`src/rtl/processador_multiciclo_param_pkg.sv`:
```
// ============================================================================
// Package     : proc_multiciclo_pkg
// Description : Shared definitions for the parametrised multicycle processor.
//               Holds opcode encodings, Tstep state encoding, and a helper
//               that packs an instruction word from (op, rx, ry).
// Revision    : 1.0 - initial release
// ============================================================================
`default_nettype none

package proc_multiciclo_pkg;

  localparam logic [2:0] OP_MV   = 3'b000;
  localparam logic [2:0] OP_MVI  = 3'b001;
  localparam logic [2:0] OP_ADD  = 3'b010;
  localparam logic [2:0] OP_SUB  = 3'b011;
  localparam logic [2:0] OP_AND  = 3'b100;
  localparam logic [2:0] OP_MVNZ = 3'b101;

  typedef enum logic [1:0] {
    T0 = 2'b00,
    T1 = 2'b01,
    T2 = 2'b10,
    T3 = 2'b11
  } tstep_t;

  // Packs {op, rx, ry} with register fields of width rw, right-aligned.
  function automatic logic [31:0] make_ir(input logic [2:0] op,
                                          input int unsigned rx,
                                          input int unsigned ry,
                                          input int unsigned rw);
    int unsigned mask;
    mask = (32'd1 << rw) - 32'd1;
    return (32'(op) << (2 * rw)) | ((rx & mask) << rw) | (ry & mask);
  endfunction

endpackage

`default_nettype wire

```
`src/rtl/processador_multiciclo_param_if.sv`:
```
// ============================================================================
// Interface   : processador_multiciclo_param_if
// Description : Processor bus bundle: instruction/immediate input, start
//               request, step-complete flag and the shared data bus.
//               master = environment side, slave = processor side.
// Ports       : DIN (DATA_W), Run, Done, BusWires (DATA_W)
// Revision    : 1.0 - initial release
// ============================================================================
`default_nettype none

interface processador_multiciclo_param_if #(
  parameter int DATA_W = 16
);
  logic [DATA_W-1:0] DIN;
  logic              Run;
  logic              Done;
  logic [DATA_W-1:0] BusWires;

  modport master (output DIN, output Run, input Done, input BusWires);
  modport slave  (input DIN, input Run, output Done, output BusWires);
endinterface

`default_nettype wire

```
`src/rtl/processador_multiciclo_param_registrador.sv`:
```
// ============================================================================
// Module      : registrador_param
// Description : W-bit register with load enable and asynchronous
//               active-high clear.
// Ports       : clk, rst, i_en, i_d[W-1:0] -> o_q[W-1:0]
// Revision    : 1.0 - initial release
// ============================================================================
`default_nettype none

module registrador_param #(
  parameter int W = 16
) (
  input  wire logic         clk,
  input  wire logic         rst,
  input  wire logic         i_en,
  input  wire logic [W-1:0] i_d,
  output logic      [W-1:0] o_q
);

  logic [W-1:0] r_q;

  always_ff @(posedge clk or posedge rst) begin
    if (rst)       r_q <= '0;
    else if (i_en) r_q <= i_d;
  end

  assign o_q = r_q;

endmodule

`default_nettype wire

```
`src/rtl/processador_multiciclo_param.sv`:
```
// ============================================================================
// Module      : processador_multiciclo_param
// Description : Parametrised multicycle processor. Instruction latched from
//               DIN into IR at T0, then executed over T1..T3 on a shared
//               bus. Ops: mv, mvi, add, sub, and; optional mvnz.
// Ports       : Clock, Reset (async, active-high),
//               bus (slave): DIN, Run in; Done, BusWires out
// Config      : PROC_MVNZ_EN - compiles in opcode 101 (mvnz Rx,Ry).
// Revision    : 1.0 - initial release
// ============================================================================
`default_nettype none

module processador_multiciclo_param
  import proc_multiciclo_pkg::*;
#(
  parameter int DATA_W = 16,
  parameter int NREG   = 8
) (
  input wire logic Clock,
  input wire logic Reset,
  processador_multiciclo_param_if.slave bus
);

  localparam int RW   = $clog2(NREG);
  localparam int IR_W = 3 + 2 * RW;

  tstep_t            r_tstep, w_tstep_next;
  logic [IR_W-1:0]   w_ir;
  logic [2:0]        w_op;
  logic [RW-1:0]     w_rx, w_ry;
  logic [DATA_W-1:0] w_regs [NREG];
  logic [DATA_W-1:0] w_a, w_g, w_alu, w_bus;
  logic [NREG-1:0]   w_rin, w_rout;
  logic              w_done, w_irin, w_dinout, w_ain, w_gin, w_gout, w_is_alu;

  assign w_op     = w_ir[IR_W-1 -: 3];
  assign w_rx     = w_ir[2*RW-1 -: RW];
  assign w_ry     = w_ir[RW-1:0];
  assign w_is_alu = (w_op == OP_ADD) || (w_op == OP_SUB) || (w_op == OP_AND);

`ifdef PROC_MVNZ_EN
  logic w_g_nz;
  assign w_g_nz = |w_g;
`endif

  always_ff @(posedge Clock or posedge Reset) begin
    if (Reset) r_tstep <= T0;
    else       r_tstep <= w_tstep_next;
  end

  always_comb begin
    w_done   = 1'b0;
    w_irin   = 1'b0;
    w_dinout = 1'b0;
    w_ain    = 1'b0;
    w_gin    = 1'b0;
    w_gout   = 1'b0;
    w_rin    = '0;
    w_rout   = '0;
    case (r_tstep)
      T0: begin
        if (bus.Run) begin
          w_dinout = 1'b1;
          w_irin   = 1'b1;
        end
      end
      T1: begin
        if (w_op == OP_MV) begin
          w_rout[w_ry] = 1'b1;
          w_rin[w_rx]  = 1'b1;
          w_done       = 1'b1;
        end else if (w_op == OP_MVI) begin
          w_dinout     = 1'b1;
          w_rin[w_rx]  = 1'b1;
          w_done       = 1'b1;
        end else if (w_is_alu) begin
          w_rout[w_rx] = 1'b1;
          w_ain        = 1'b1;
`ifdef PROC_MVNZ_EN
        end else if (w_op == OP_MVNZ) begin
          w_done = 1'b1;
          if (w_g_nz) begin
            w_rout[w_ry] = 1'b1;
            w_rin[w_rx]  = 1'b1;
          end
`endif
        end else begin
          // Illegal opcode: finish without touching any register.
          w_done = 1'b1;
        end
      end
      T2: begin
        if (w_is_alu) begin
          w_rout[w_ry] = 1'b1;
          w_gin        = 1'b1;
        end else begin
          w_done = 1'b1;  // unreachable; returns to T0 if ever entered
        end
      end
      default: begin  // T3
        if (w_is_alu) begin
          w_gout      = 1'b1;
          w_rin[w_rx] = 1'b1;
        end
        w_done = 1'b1;
      end
    endcase
  end

  always_comb begin
    if (r_tstep == T0 && !bus.Run) w_tstep_next = T0;
    else if (w_done)               w_tstep_next = T0;
    else                           w_tstep_next = tstep_t'(r_tstep + 2'd1);
  end

  always_comb begin
    case (w_op)
      OP_SUB:  w_alu = w_a + ~w_bus + DATA_W'(1);
      OP_AND:  w_alu = w_a & w_bus;
      default: w_alu = w_a + w_bus;
    endcase
  end

  // Scan high to low so the lowest-index register wins; Gout and DINout
  // override afterwards, giving DINout > Gout > Rout[lowest].
  always_comb begin
    w_bus = '0;
    for (int i = NREG - 1; i >= 0; i--) begin
      if (w_rout[i]) w_bus = w_regs[i];
    end
    if (w_gout)   w_bus = w_g;
    if (w_dinout) w_bus = bus.DIN;
  end

  registrador_param #(.W(IR_W)) u_ir (
    .clk(Clock), .rst(Reset), .i_en(w_irin), .i_d(bus.DIN[IR_W-1:0]), .o_q(w_ir)
  );
  registrador_param #(.W(DATA_W)) u_a (
    .clk(Clock), .rst(Reset), .i_en(w_ain), .i_d(w_bus), .o_q(w_a)
  );
  registrador_param #(.W(DATA_W)) u_g (
    .clk(Clock), .rst(Reset), .i_en(w_gin), .i_d(w_alu), .o_q(w_g)
  );

  generate
    for (genvar gi = 0; gi < NREG; gi++) begin : g_regs
      registrador_param #(.W(DATA_W)) u_reg (
        .clk(Clock), .rst(Reset), .i_en(w_rin[gi]), .i_d(w_bus), .o_q(w_regs[gi])
      );
    end
  endgenerate

  assign bus.Done     = w_done;
  assign bus.BusWires = w_bus;

endmodule

`default_nettype wire

```
`src/flat_wrapper.sv`:
```
// flat-port wrapper written by rule: the top's interface ports become plain ports
module processador_multiciclo_param_flat import proc_multiciclo_pkg::*;
#(
  parameter int DATA_W = 16,
  parameter int NREG   = 8
)
  (Clock, Reset, bus_DIN, bus_Run, bus_Done, bus_BusWires);
  processador_multiciclo_param_if #(.DATA_W(DATA_W)) bus_i ();
  input wire logic Clock;
  input wire logic Reset;
  input wire logic [$bits(bus_i.DIN)-1:0] bus_DIN;
  input wire logic [$bits(bus_i.Run)-1:0] bus_Run;
  output wire logic [$bits(bus_i.Done)-1:0] bus_Done;
  output wire logic [$bits(bus_i.BusWires)-1:0] bus_BusWires;
  assign bus_i.DIN = bus_DIN;
  assign bus_i.Run = bus_Run;
  assign bus_Done = bus_i.Done;
  assign bus_BusWires = bus_i.BusWires;
  processador_multiciclo_param #(.DATA_W(DATA_W), .NREG(NREG)) u_core (.Clock(Clock), .Reset(Reset), .bus(bus_i));
endmodule
```
`config.mk`:
```
export PLATFORM = ihp-sg13g2
export DESIGN_NAME = processador_multiciclo_param_flat
export DESIGN_NICKNAME = d
export VERILOG_FILES = /design/src/rtl/processador_multiciclo_param_pkg.sv /design/src/rtl/processador_multiciclo_param_if.sv /design/src/rtl/processador_multiciclo_param_registrador.sv /design/src/rtl/processador_multiciclo_param.sv /design/src/flat_wrapper.sv
export SDC_FILE = /design/constraint.sdc
export NUM_CORES = 1
export LEC_CHECK = 0
export BUFFER_PORTS_ARGS = -buffer_cell sg13g2_buf_2
export CAP_MARGIN = 40
export CORE_MARGIN = 18
export CORE_UTILIZATION = 55
export CTS_CLUSTER_DIAMETER = 50
export DETAILED_ROUTE_END_ITERATION = 8
export GPL_TIMING_DRIVEN = 0
export PLACE_DENSITY = 0.77
export SETUP_SLACK_MARGIN = 0.3
export SLEW_MARGIN = 10
export SYNTH_ARGS = -nofsm -noshare
export SYNTH_HDL_FRONTEND = slang
export SYNTH_HIERARCHICAL = 1
export SYNTH_SLANG_ARGS = --single-unit
```
`constraint.sdc`:
```
create_clock -name Clock -period 2.7 [get_ports Clock]
set_input_delay 0.135 -clock Clock [delete_from_list [all_inputs] [get_ports Clock]]
set_output_delay 0.135 -clock Clock [all_outputs]
set_load 0.05 [all_outputs]
```
After elaboration in Yosys (flattened, before gate mapping)
Index checks and enable logic that the tools add are counted.
{"block": "word_totals", "reg_bits": 171, "input_bits": 19, "out_inout_bits": 17, "elab_cells": 78}
{"block": "classes", "addsub": 4, "n_lt_le_gt_ge": 4, "n_eq_ne": 6, "muxes": 40, "bitwise": 2, "n_reduce_logical": 10}
{"cell": "$mux 16", "count": 10}
{"cell": "$mux 8", "count": 6}
{"cell": "$add 16x16->16", "count": 2}
{"cell": "$pmux 16 s2", "count": 1}
{"cell": "$pmux 8 s2", "count": 2}
{"cell": "$add 16x1->16 const B", "count": 1}
{"cell": "$and 16x16->16", "count": 1}
{"cell": "$not 16->16", "count": 1}
{"cell": "$mux 1", "count": 15}
{"cell": "$lt 3x4->1 const B", "count": 2}
{"cell": "$demux 1 s3", "count": 2}
{"cell": "$eq 3x2->1 const B", "count": 2}
{"cell": "$ge 3x1->1 const B", "count": 2}
{"cell": "$mux 2", "count": 2}
{"cell": "$eq 3x1->1 const B", "count": 1}
{"cell": "$eq 3x3->1 const B", "count": 1}
{"cell": "$logic_and 1x1->1", "count": 3}
{"cell": "$logic_not 3->1", "count": 1}
{"cell": "$pmux 1 s3", "count": 1}
{"cell": "$reduce_or 3->1", "count": 1}
{"cell": "$add 2x1->2 const B", "count": 1}
{"cell": "$eq 2x1->1 const B", "count": 1}
{"cell": "$eq 2x2->1 const B", "count": 1}
{"cell": "$logic_not 2->1", "count": 1}
{"cell": "other kinds (4)", "count": 5}

Longest topological paths before layout
{"block": "logic_depth", "ltp_word": 22, "mapped_depth": 25, "ltp_nobuf": 19}

Hierarchy
The synthesis kept the hierarchy.
{"mod": "registrador_param (u_core.g_regs[0].u_reg ...)", "n_inst": 10, "cells_each": 35, "area_each_um2": 1181.2, "seq_area_each_um2": 783.8}
{"mod": "processador_multiciclo_param", "n_inst": 1, "cells_each": 677, "area_each_um2": 6667.4, "seq_area_each_um2": 98.0}
{"mod": "registrador_param (u_core.u_ir)", "n_inst": 1, "cells_each": 20, "area_each_um2": 655.0, "seq_area_each_um2": 440.9}

Least setup slack after synthesis
Ideal clock, no wire load.
{"block": "synth_path", "kind": "register to register", "start": "register u_core.u_ir.r_q[7], in the netlist u_core/u_ir/o_q[7]", "end": "register u_core.u_g.r_q[15], in the netlist u_core/u_g/o_q[15]", "setup_ns": 0.123, "t_arrival_ns": 3.007, "required_ns": 2.577, "setup_slack_ns": -0.430, "stages_incl_launch_ff": 26, "path_buffers": 6, "period_less_slack_ns": 3.130, "cell_sequence": "dfrbpq_1 > buf_16 > nor2b_2 > a21oi_2 > buf_8 > buf_16 > or4_1 > buf_1 > nand2_1 > a22oi_1 > and4_1 > buf_2 > inv_1 > a22oi_1 > nand4_1 > nor4_1 > nor4_2 > o21ai_1 > buf_2 > nand4_1 > nand3_1 > mux2_1 > a22oi_1 > or4_1 > nand4_1 > mux2_2"}
{"block": "synth_via", "elab_chain_len": 21, "word_cells_on_any_way": 34, "classes_between": "add/sub: 3; eq/ne: 4; mux: 22; bitwise: 2; reduce/logical: 3"}
{"item": "start: declaration", "line": "processador_multiciclo_param_registrador.sv:20", "rtl": "logic [W-1:0] r_q;"}
{"item": "start signal: assignment", "line": "processador_multiciclo_param_registrador.sv:24", "rtl": "else if (i_en) r_q <= i_d;"}
{"item": "$eq 3x2->1", "line": "processador_multiciclo_param.sv:39", "rtl": "assign w_is_alu = (w_op == OP_ADD) || (w_op == OP_SUB) || (w_op == OP_AND);"}
{"item": "$logic_or 1x1->1 (2 in a row)", "line": "processador_multiciclo_param.sv:39"}
{"item": "$mux 8", "line": "processador_multiciclo_param.sv:76", "rtl": "end else if (w_is_alu) begin"}
{"item": "$mux 8", "line": "processador_multiciclo_param.sv:72", "rtl": "end else if (w_op == OP_MVI) begin"}
{"item": "$mux 8", "line": "processador_multiciclo_param.sv:68", "rtl": "if (w_op == OP_MV) begin"}
{"item": "$pmux 8 s2", "line": "processador_multiciclo_param.sv:60", "rtl": "case (r_tstep)"}
{"item": "$mux 16 (8 in a row)", "line": "processador_multiciclo_param.sv:129", "rtl": "if (w_rout[i]) w_bus = w_regs[i];"}
{"item": "$mux 16", "line": "processador_multiciclo_param.sv:131", "rtl": "if (w_gout) w_bus = w_g;"}
{"item": "$mux 16 *", "line": "processador_multiciclo_param.sv:132", "rtl": "if (w_dinout) w_bus = bus.DIN;"}
{"item": "via bus_BusWires[5]", "line": "flat_wrapper.sv:14", "rtl": "output wire logic [$bits(bus_i.BusWires)-1:0] bus_BusWires;"}
{"item": "$not 16->16", "line": "processador_multiciclo_param.sv:118", "rtl": "OP_SUB: w_alu = w_a + ~w_bus + DATA_W'(1);"}
{"item": "$add 16x16->16", "line": "processador_multiciclo_param.sv:118"}
{"item": "$add 16x1->16", "line": "processador_multiciclo_param.sv:118"}
{"item": "$pmux 16 s2 *", "line": "processador_multiciclo_param.sv:117", "rtl": "case (w_op)"}
{"item": "via u_core.w_alu[15]", "line": "processador_multiciclo_param.sv:32", "rtl": "logic [DATA_W-1:0] w_a, w_g, w_alu, w_bus;"}
{"item": "end signal: assignment", "line": "processador_multiciclo_param_registrador.sv:24"}
{"item": "end: declaration", "line": "processador_multiciclo_param_registrador.sv:20"}
The timed path passes the listed nets; every way through them passes the cells marked *.
A chain may end at the register's enable or synchronous reset.

Final worst setup path
{"block": "layout_path", "start": "register u_core.u_ir.r_q[8], in the netlist u_core/u_ir/o_q[8]", "end": "register u_core.u_g.r_q[15], in the netlist u_core/u_g/o_q[15]"}
{"block": "layout_via", "elab_chain_len": 21, "word_cells_on_any_way": 34, "classes_between": "add/sub: 3; eq/ne: 4; mux: 22; bitwise: 2; reduce/logical: 3"}
{"item": "$eq 3x2->1 (on tied branches)", "line": "processador_multiciclo_param.sv:39, processador_multiciclo_param.sv:117"}
{"item": "$logic_or 1x1->1 (2 in a row)", "line": "processador_multiciclo_param.sv:39"}
{"item": "$mux 8", "line": "processador_multiciclo_param.sv:76"}
{"item": "$mux 8", "line": "processador_multiciclo_param.sv:72"}
{"item": "$mux 8", "line": "processador_multiciclo_param.sv:68"}
{"item": "$pmux 8 s2", "line": "processador_multiciclo_param.sv:60"}
{"item": "$mux 16 (8 in a row)", "line": "processador_multiciclo_param.sv:129"}
{"item": "$mux 16", "line": "processador_multiciclo_param.sv:131"}
{"item": "$mux 16", "line": "processador_multiciclo_param.sv:132"}
{"item": "$not 16->16", "line": "processador_multiciclo_param.sv:118"}
{"item": "$add 16x16->16", "line": "processador_multiciclo_param.sv:118"}
{"item": "$add 16x1->16", "line": "processador_multiciclo_param.sv:118"}
{"item": "$pmux 16 s2 *", "line": "processador_multiciclo_param.sv:117"}
{"item": "via u_core.w_alu[15]", "line": "processador_multiciclo_param.sv:32"}
Marks and branches as above.

==> summary.txt <==
Flow run
  – Max cap viols: 0

Cells and area
  – # diodes: 0
  – Post-route insts no fill: 1,420
  – Most common cell after layout, fill and taps aside: buf_1
  – Fin nets: 1,430
  – Most frequent cells in the layout: buf_1 (195), dfrbpq_1 (168), mux2_1 (115), buf_8 (85)
  – Fraction of layout cells with a size suffix above 1: 0.273
  – Area delta synth->final: 31.6%

Drt
  – DRC: 0
  – Vias per inst: 7.29
  – Detailed Route Iter0 Violations: 1,136
  – Pre-antenna DRT Iters: 5
  – WL final: 51,300 um
  – Routed vias: 10,400
  – Antenna Nets Post-Route: 0
  – Wire per inst: 36.2 um

STA
  – Tmin final: 3.82 ns
  – Worst hold slack: 0.129 ns
  – Final setup fails: 15
  – Relative slew slack: 0.822
  – Final Worst Setup Slack: -1.12 ns
  – Pins Over Slew Limit: 0
  – Actual slew at the worst max-slew pin: 0.447 ns
  – Pins over their fanout limit: 2
  – Final hold violation count: 0
  – Clock skew: 0.00959 ns
  – Tcrit/Tclk final: 1.41
  – Unrepaired setup endpoints after global routing: yes
  – Fmax: 0.262 GHz

CTS
  – CTS tree: built
  – Clock Tree Buf Depth: 3
  – H-tree depth: 5
  – TritonCTS Buffers: 49
  – Root buf cell: buf_8
  – Clk Latency, worst-skew pair: 0.38 ns
  – Clock Pin Slew Worst Setup and Hold Paths: 0.03 ns
  – Clock Sinks: 171

Floorplanning
  – I/O Pins: 36
  – Die span in y: 223 um
  – Total Die Area: 0.0495 mm^2
  – Core area: 0.0345 mm^2
  – Initial Util: 0.555
  – Tapcell count: 0
  – Die Wd: 223 um
  – FP Rows: 49

Pwr
  – Total power: 14.0 mW
  – Worst IR drop on VDD: 0.0126 V
  – Int Pwr: 9.61 mW
  – P_leak: 870 nW
  – Clk pwr share: 0.190
  – Switching power: 4.37 mW
  – Sw frac: 0.313
  – Power share of the combinational group: 0.455
  – PwrDens: 555 mW/mm^2
  – Sequential Power Share: 0.355

Run status
  – Status: finished with violations
  – Failing checks: fanout limit, setup timing

Synth
  – Syn. warnings: 15
  – Seq/Total Area, Yosys: 0.438
  – Most used DFF post-synth: dfrbpq_1
  – Syn Nets: 1,066
  – Synth top area cells: dfrbpq_1 (44%), mux2_1 (11%), mux2_2 (6.3%)
  – Top-area cell type share of the netlist area: 0.438
  – Synthesized flop and latch total: 171
  – Syn Area/Cell: 18.3 um^2
  – Post-Syn Instances: 1,047
  – Synth Cell Area: 0.0191 mm^2
  – Synth cell types: 40
  – Cell taking the most area after synthesis: dfrbpq_1

GRT
  – Global-route wire length before repair: 71,800 um
  – Pin count of the biggest net entering global routing: 17
  – Initial antenna violation count: 0
  – GR Overflow Total: 0
  – Vias in the first global route: 9,507
  – Tot GR Track Use: 0.129

Place
  – DP Wirelength: 33,200 um
  – Routability cong.: 0.491
  – Cell Count Post-Placement: 1,174
  – Port bufs: 35

Setup path
  – Most frequent CP cell: buf_8
  – Slowest cell on the critical path: dfrbpq_2
  – Combined buffer and inverter count along the critical path: 15
  – Slowest Stage Delay on Critical Path: 0.20 ns
  – Worst endpoint required time: 2.96 ns
  – Kind of critical path: register to register
  – Worst setup SP type: register
  – Critical path fanouts, max: 8
  – CP endpoint kind: register
  – Largest delay contributor family on the critical path: buffers and inverters
  – Data arrival, critical path: 4.08 ns

Min path
  – Worst Hold Class: input pin to register
cell usage after synthesis (17+ instances only):
cell type    n
nand2_1     77
xnor2_1     17
nand4_1     22
a21oi_1     48
mux2_1     115
a21o_1      23
o21ai_1     74
buf_16      23
mux2_2      60
nand3_1     35
dfrbpq_1   171
nor2_1      56
buf_1       34
a22oi_1     63
inv_1       68
buf_2       17
registers in the layout, indices dropped and copies added (netlist names):
signal                   count
u_core/r_tstep               2
u_core/u_a/o_q              16
u_core/g_regs.u_reg/o_q    128
u_core/u_ir/o_q              9
u_core/u_g/o_q              16
worst register-to-register path, delay by kind of cell, from the launching register on:
family,cells,stage delay [ns]
multiplexers,2,0.33
AND/OR/NAND/NOR,9,1.05
flip-flops,1,0.20
buffers and inverters,15,1.37
AO/OA/AOI/OAI,7,0.77
area by class of cell:
type,instances,area (um^2)
Inverter,71,463
Buffer,83,1840
Timing Repair Buffer,313,3930
Clock buffer,49,1500
Clock inverter,11,59.9
Sequential cell,171,8380
Multi-Input combinational cell,722,9000
Fill cell,1316,9310
path summary, 6_finish.rpt:
kind	start	endpoint	slack [ns]	cells past startpoint
worst max-delay path	u_core/u_ir/o_q[8]$_DFFE_PP0P_	u_core/u_g/o_q[15]$_DFFE_PP0P_	-1.12	33
worst min-delay path	bus_Run	u_core/r_tstep[0]$_DFF_PP0_	0.13	3
worst max register to register	u_core/u_ir/o_q[8]$_DFFE_PP0P_	u_core/u_g/o_q[15]$_DFFE_PP0P_	-1.12	33
worst min register to register	u_core/u_a/o_q[11]$_DFFE_PP0P_	u_core/u_a/o_q[11]$_DFFE_PP0P_	0.31	1
max in group asynchronous	Reset	u_core/g_regs[1].u_reg/o_q[14]$_DFFE_PP0P_	1.67	5
min in group asynchronous	Reset	u_core/g_regs[4].u_reg/o_q[4]$_DFFE_PP0P_	0.18	3
cells by family (layout without fill, tap and decap cells):
family / count (synthesis) / count (layout) / share of synthesized area
buf+inv: 154 / 527 / 0.105
flops: 171 / 171 / 0.438
compound gates: 225 / 225 / 0.122
xor+xnor: 18 / 18 / 0.0137
simple gates: 303 / 303 / 0.148
mux: 176 / 176 / 0.174
stage by stage:
step / TNS (ns) / worst slack [ns] / instance area [um^2] / util
after floorplan: -1.52 / -0.311 / 19200 / -
after global placement: -8.24 / -1.11 / 19500 / 0.566
after detailed placement: -42.25 / -2.22 / 20200 / 0.586
after CTS: -7.33 / -0.780 / 24000 / 0.696
after global routing: -14.23 / -1.27 / 25200 / 0.730
final: -11.57 / -1.12 / 25200 / 0.730
what timing repair did:
action,4_1_cts,5_1_grt
cloned,0,0
gates resized for setup,199,107
endpoints found under the hold margin,9,0
setup buffers,124,53
hold buffers,9,0
pin swaps,91,85
endpoints found under the setup margin,173,96
power groups by stage:
stage	Combinational, mW	Clock (mW)	Sequential (mW)
finish	6.36	2.66	4.97
global route	6.72	2.76	5.02
CTS	5.46	2.63	4.94
detailed placement	4.50	0	4.96
global placement	4.20	0	4.94
floorplan	3.40	0	4.85
per-layer routing:
layer,global-route usage,share of wire,routed length [um]
Metal5,0,0.00086,44
Metal3,0.197,0.42,21400
Metal4,0.0178,0.10,5140
Metal2,0.314,0.48,24700
No activity file was read; power rests on OpenSTA's default activity.
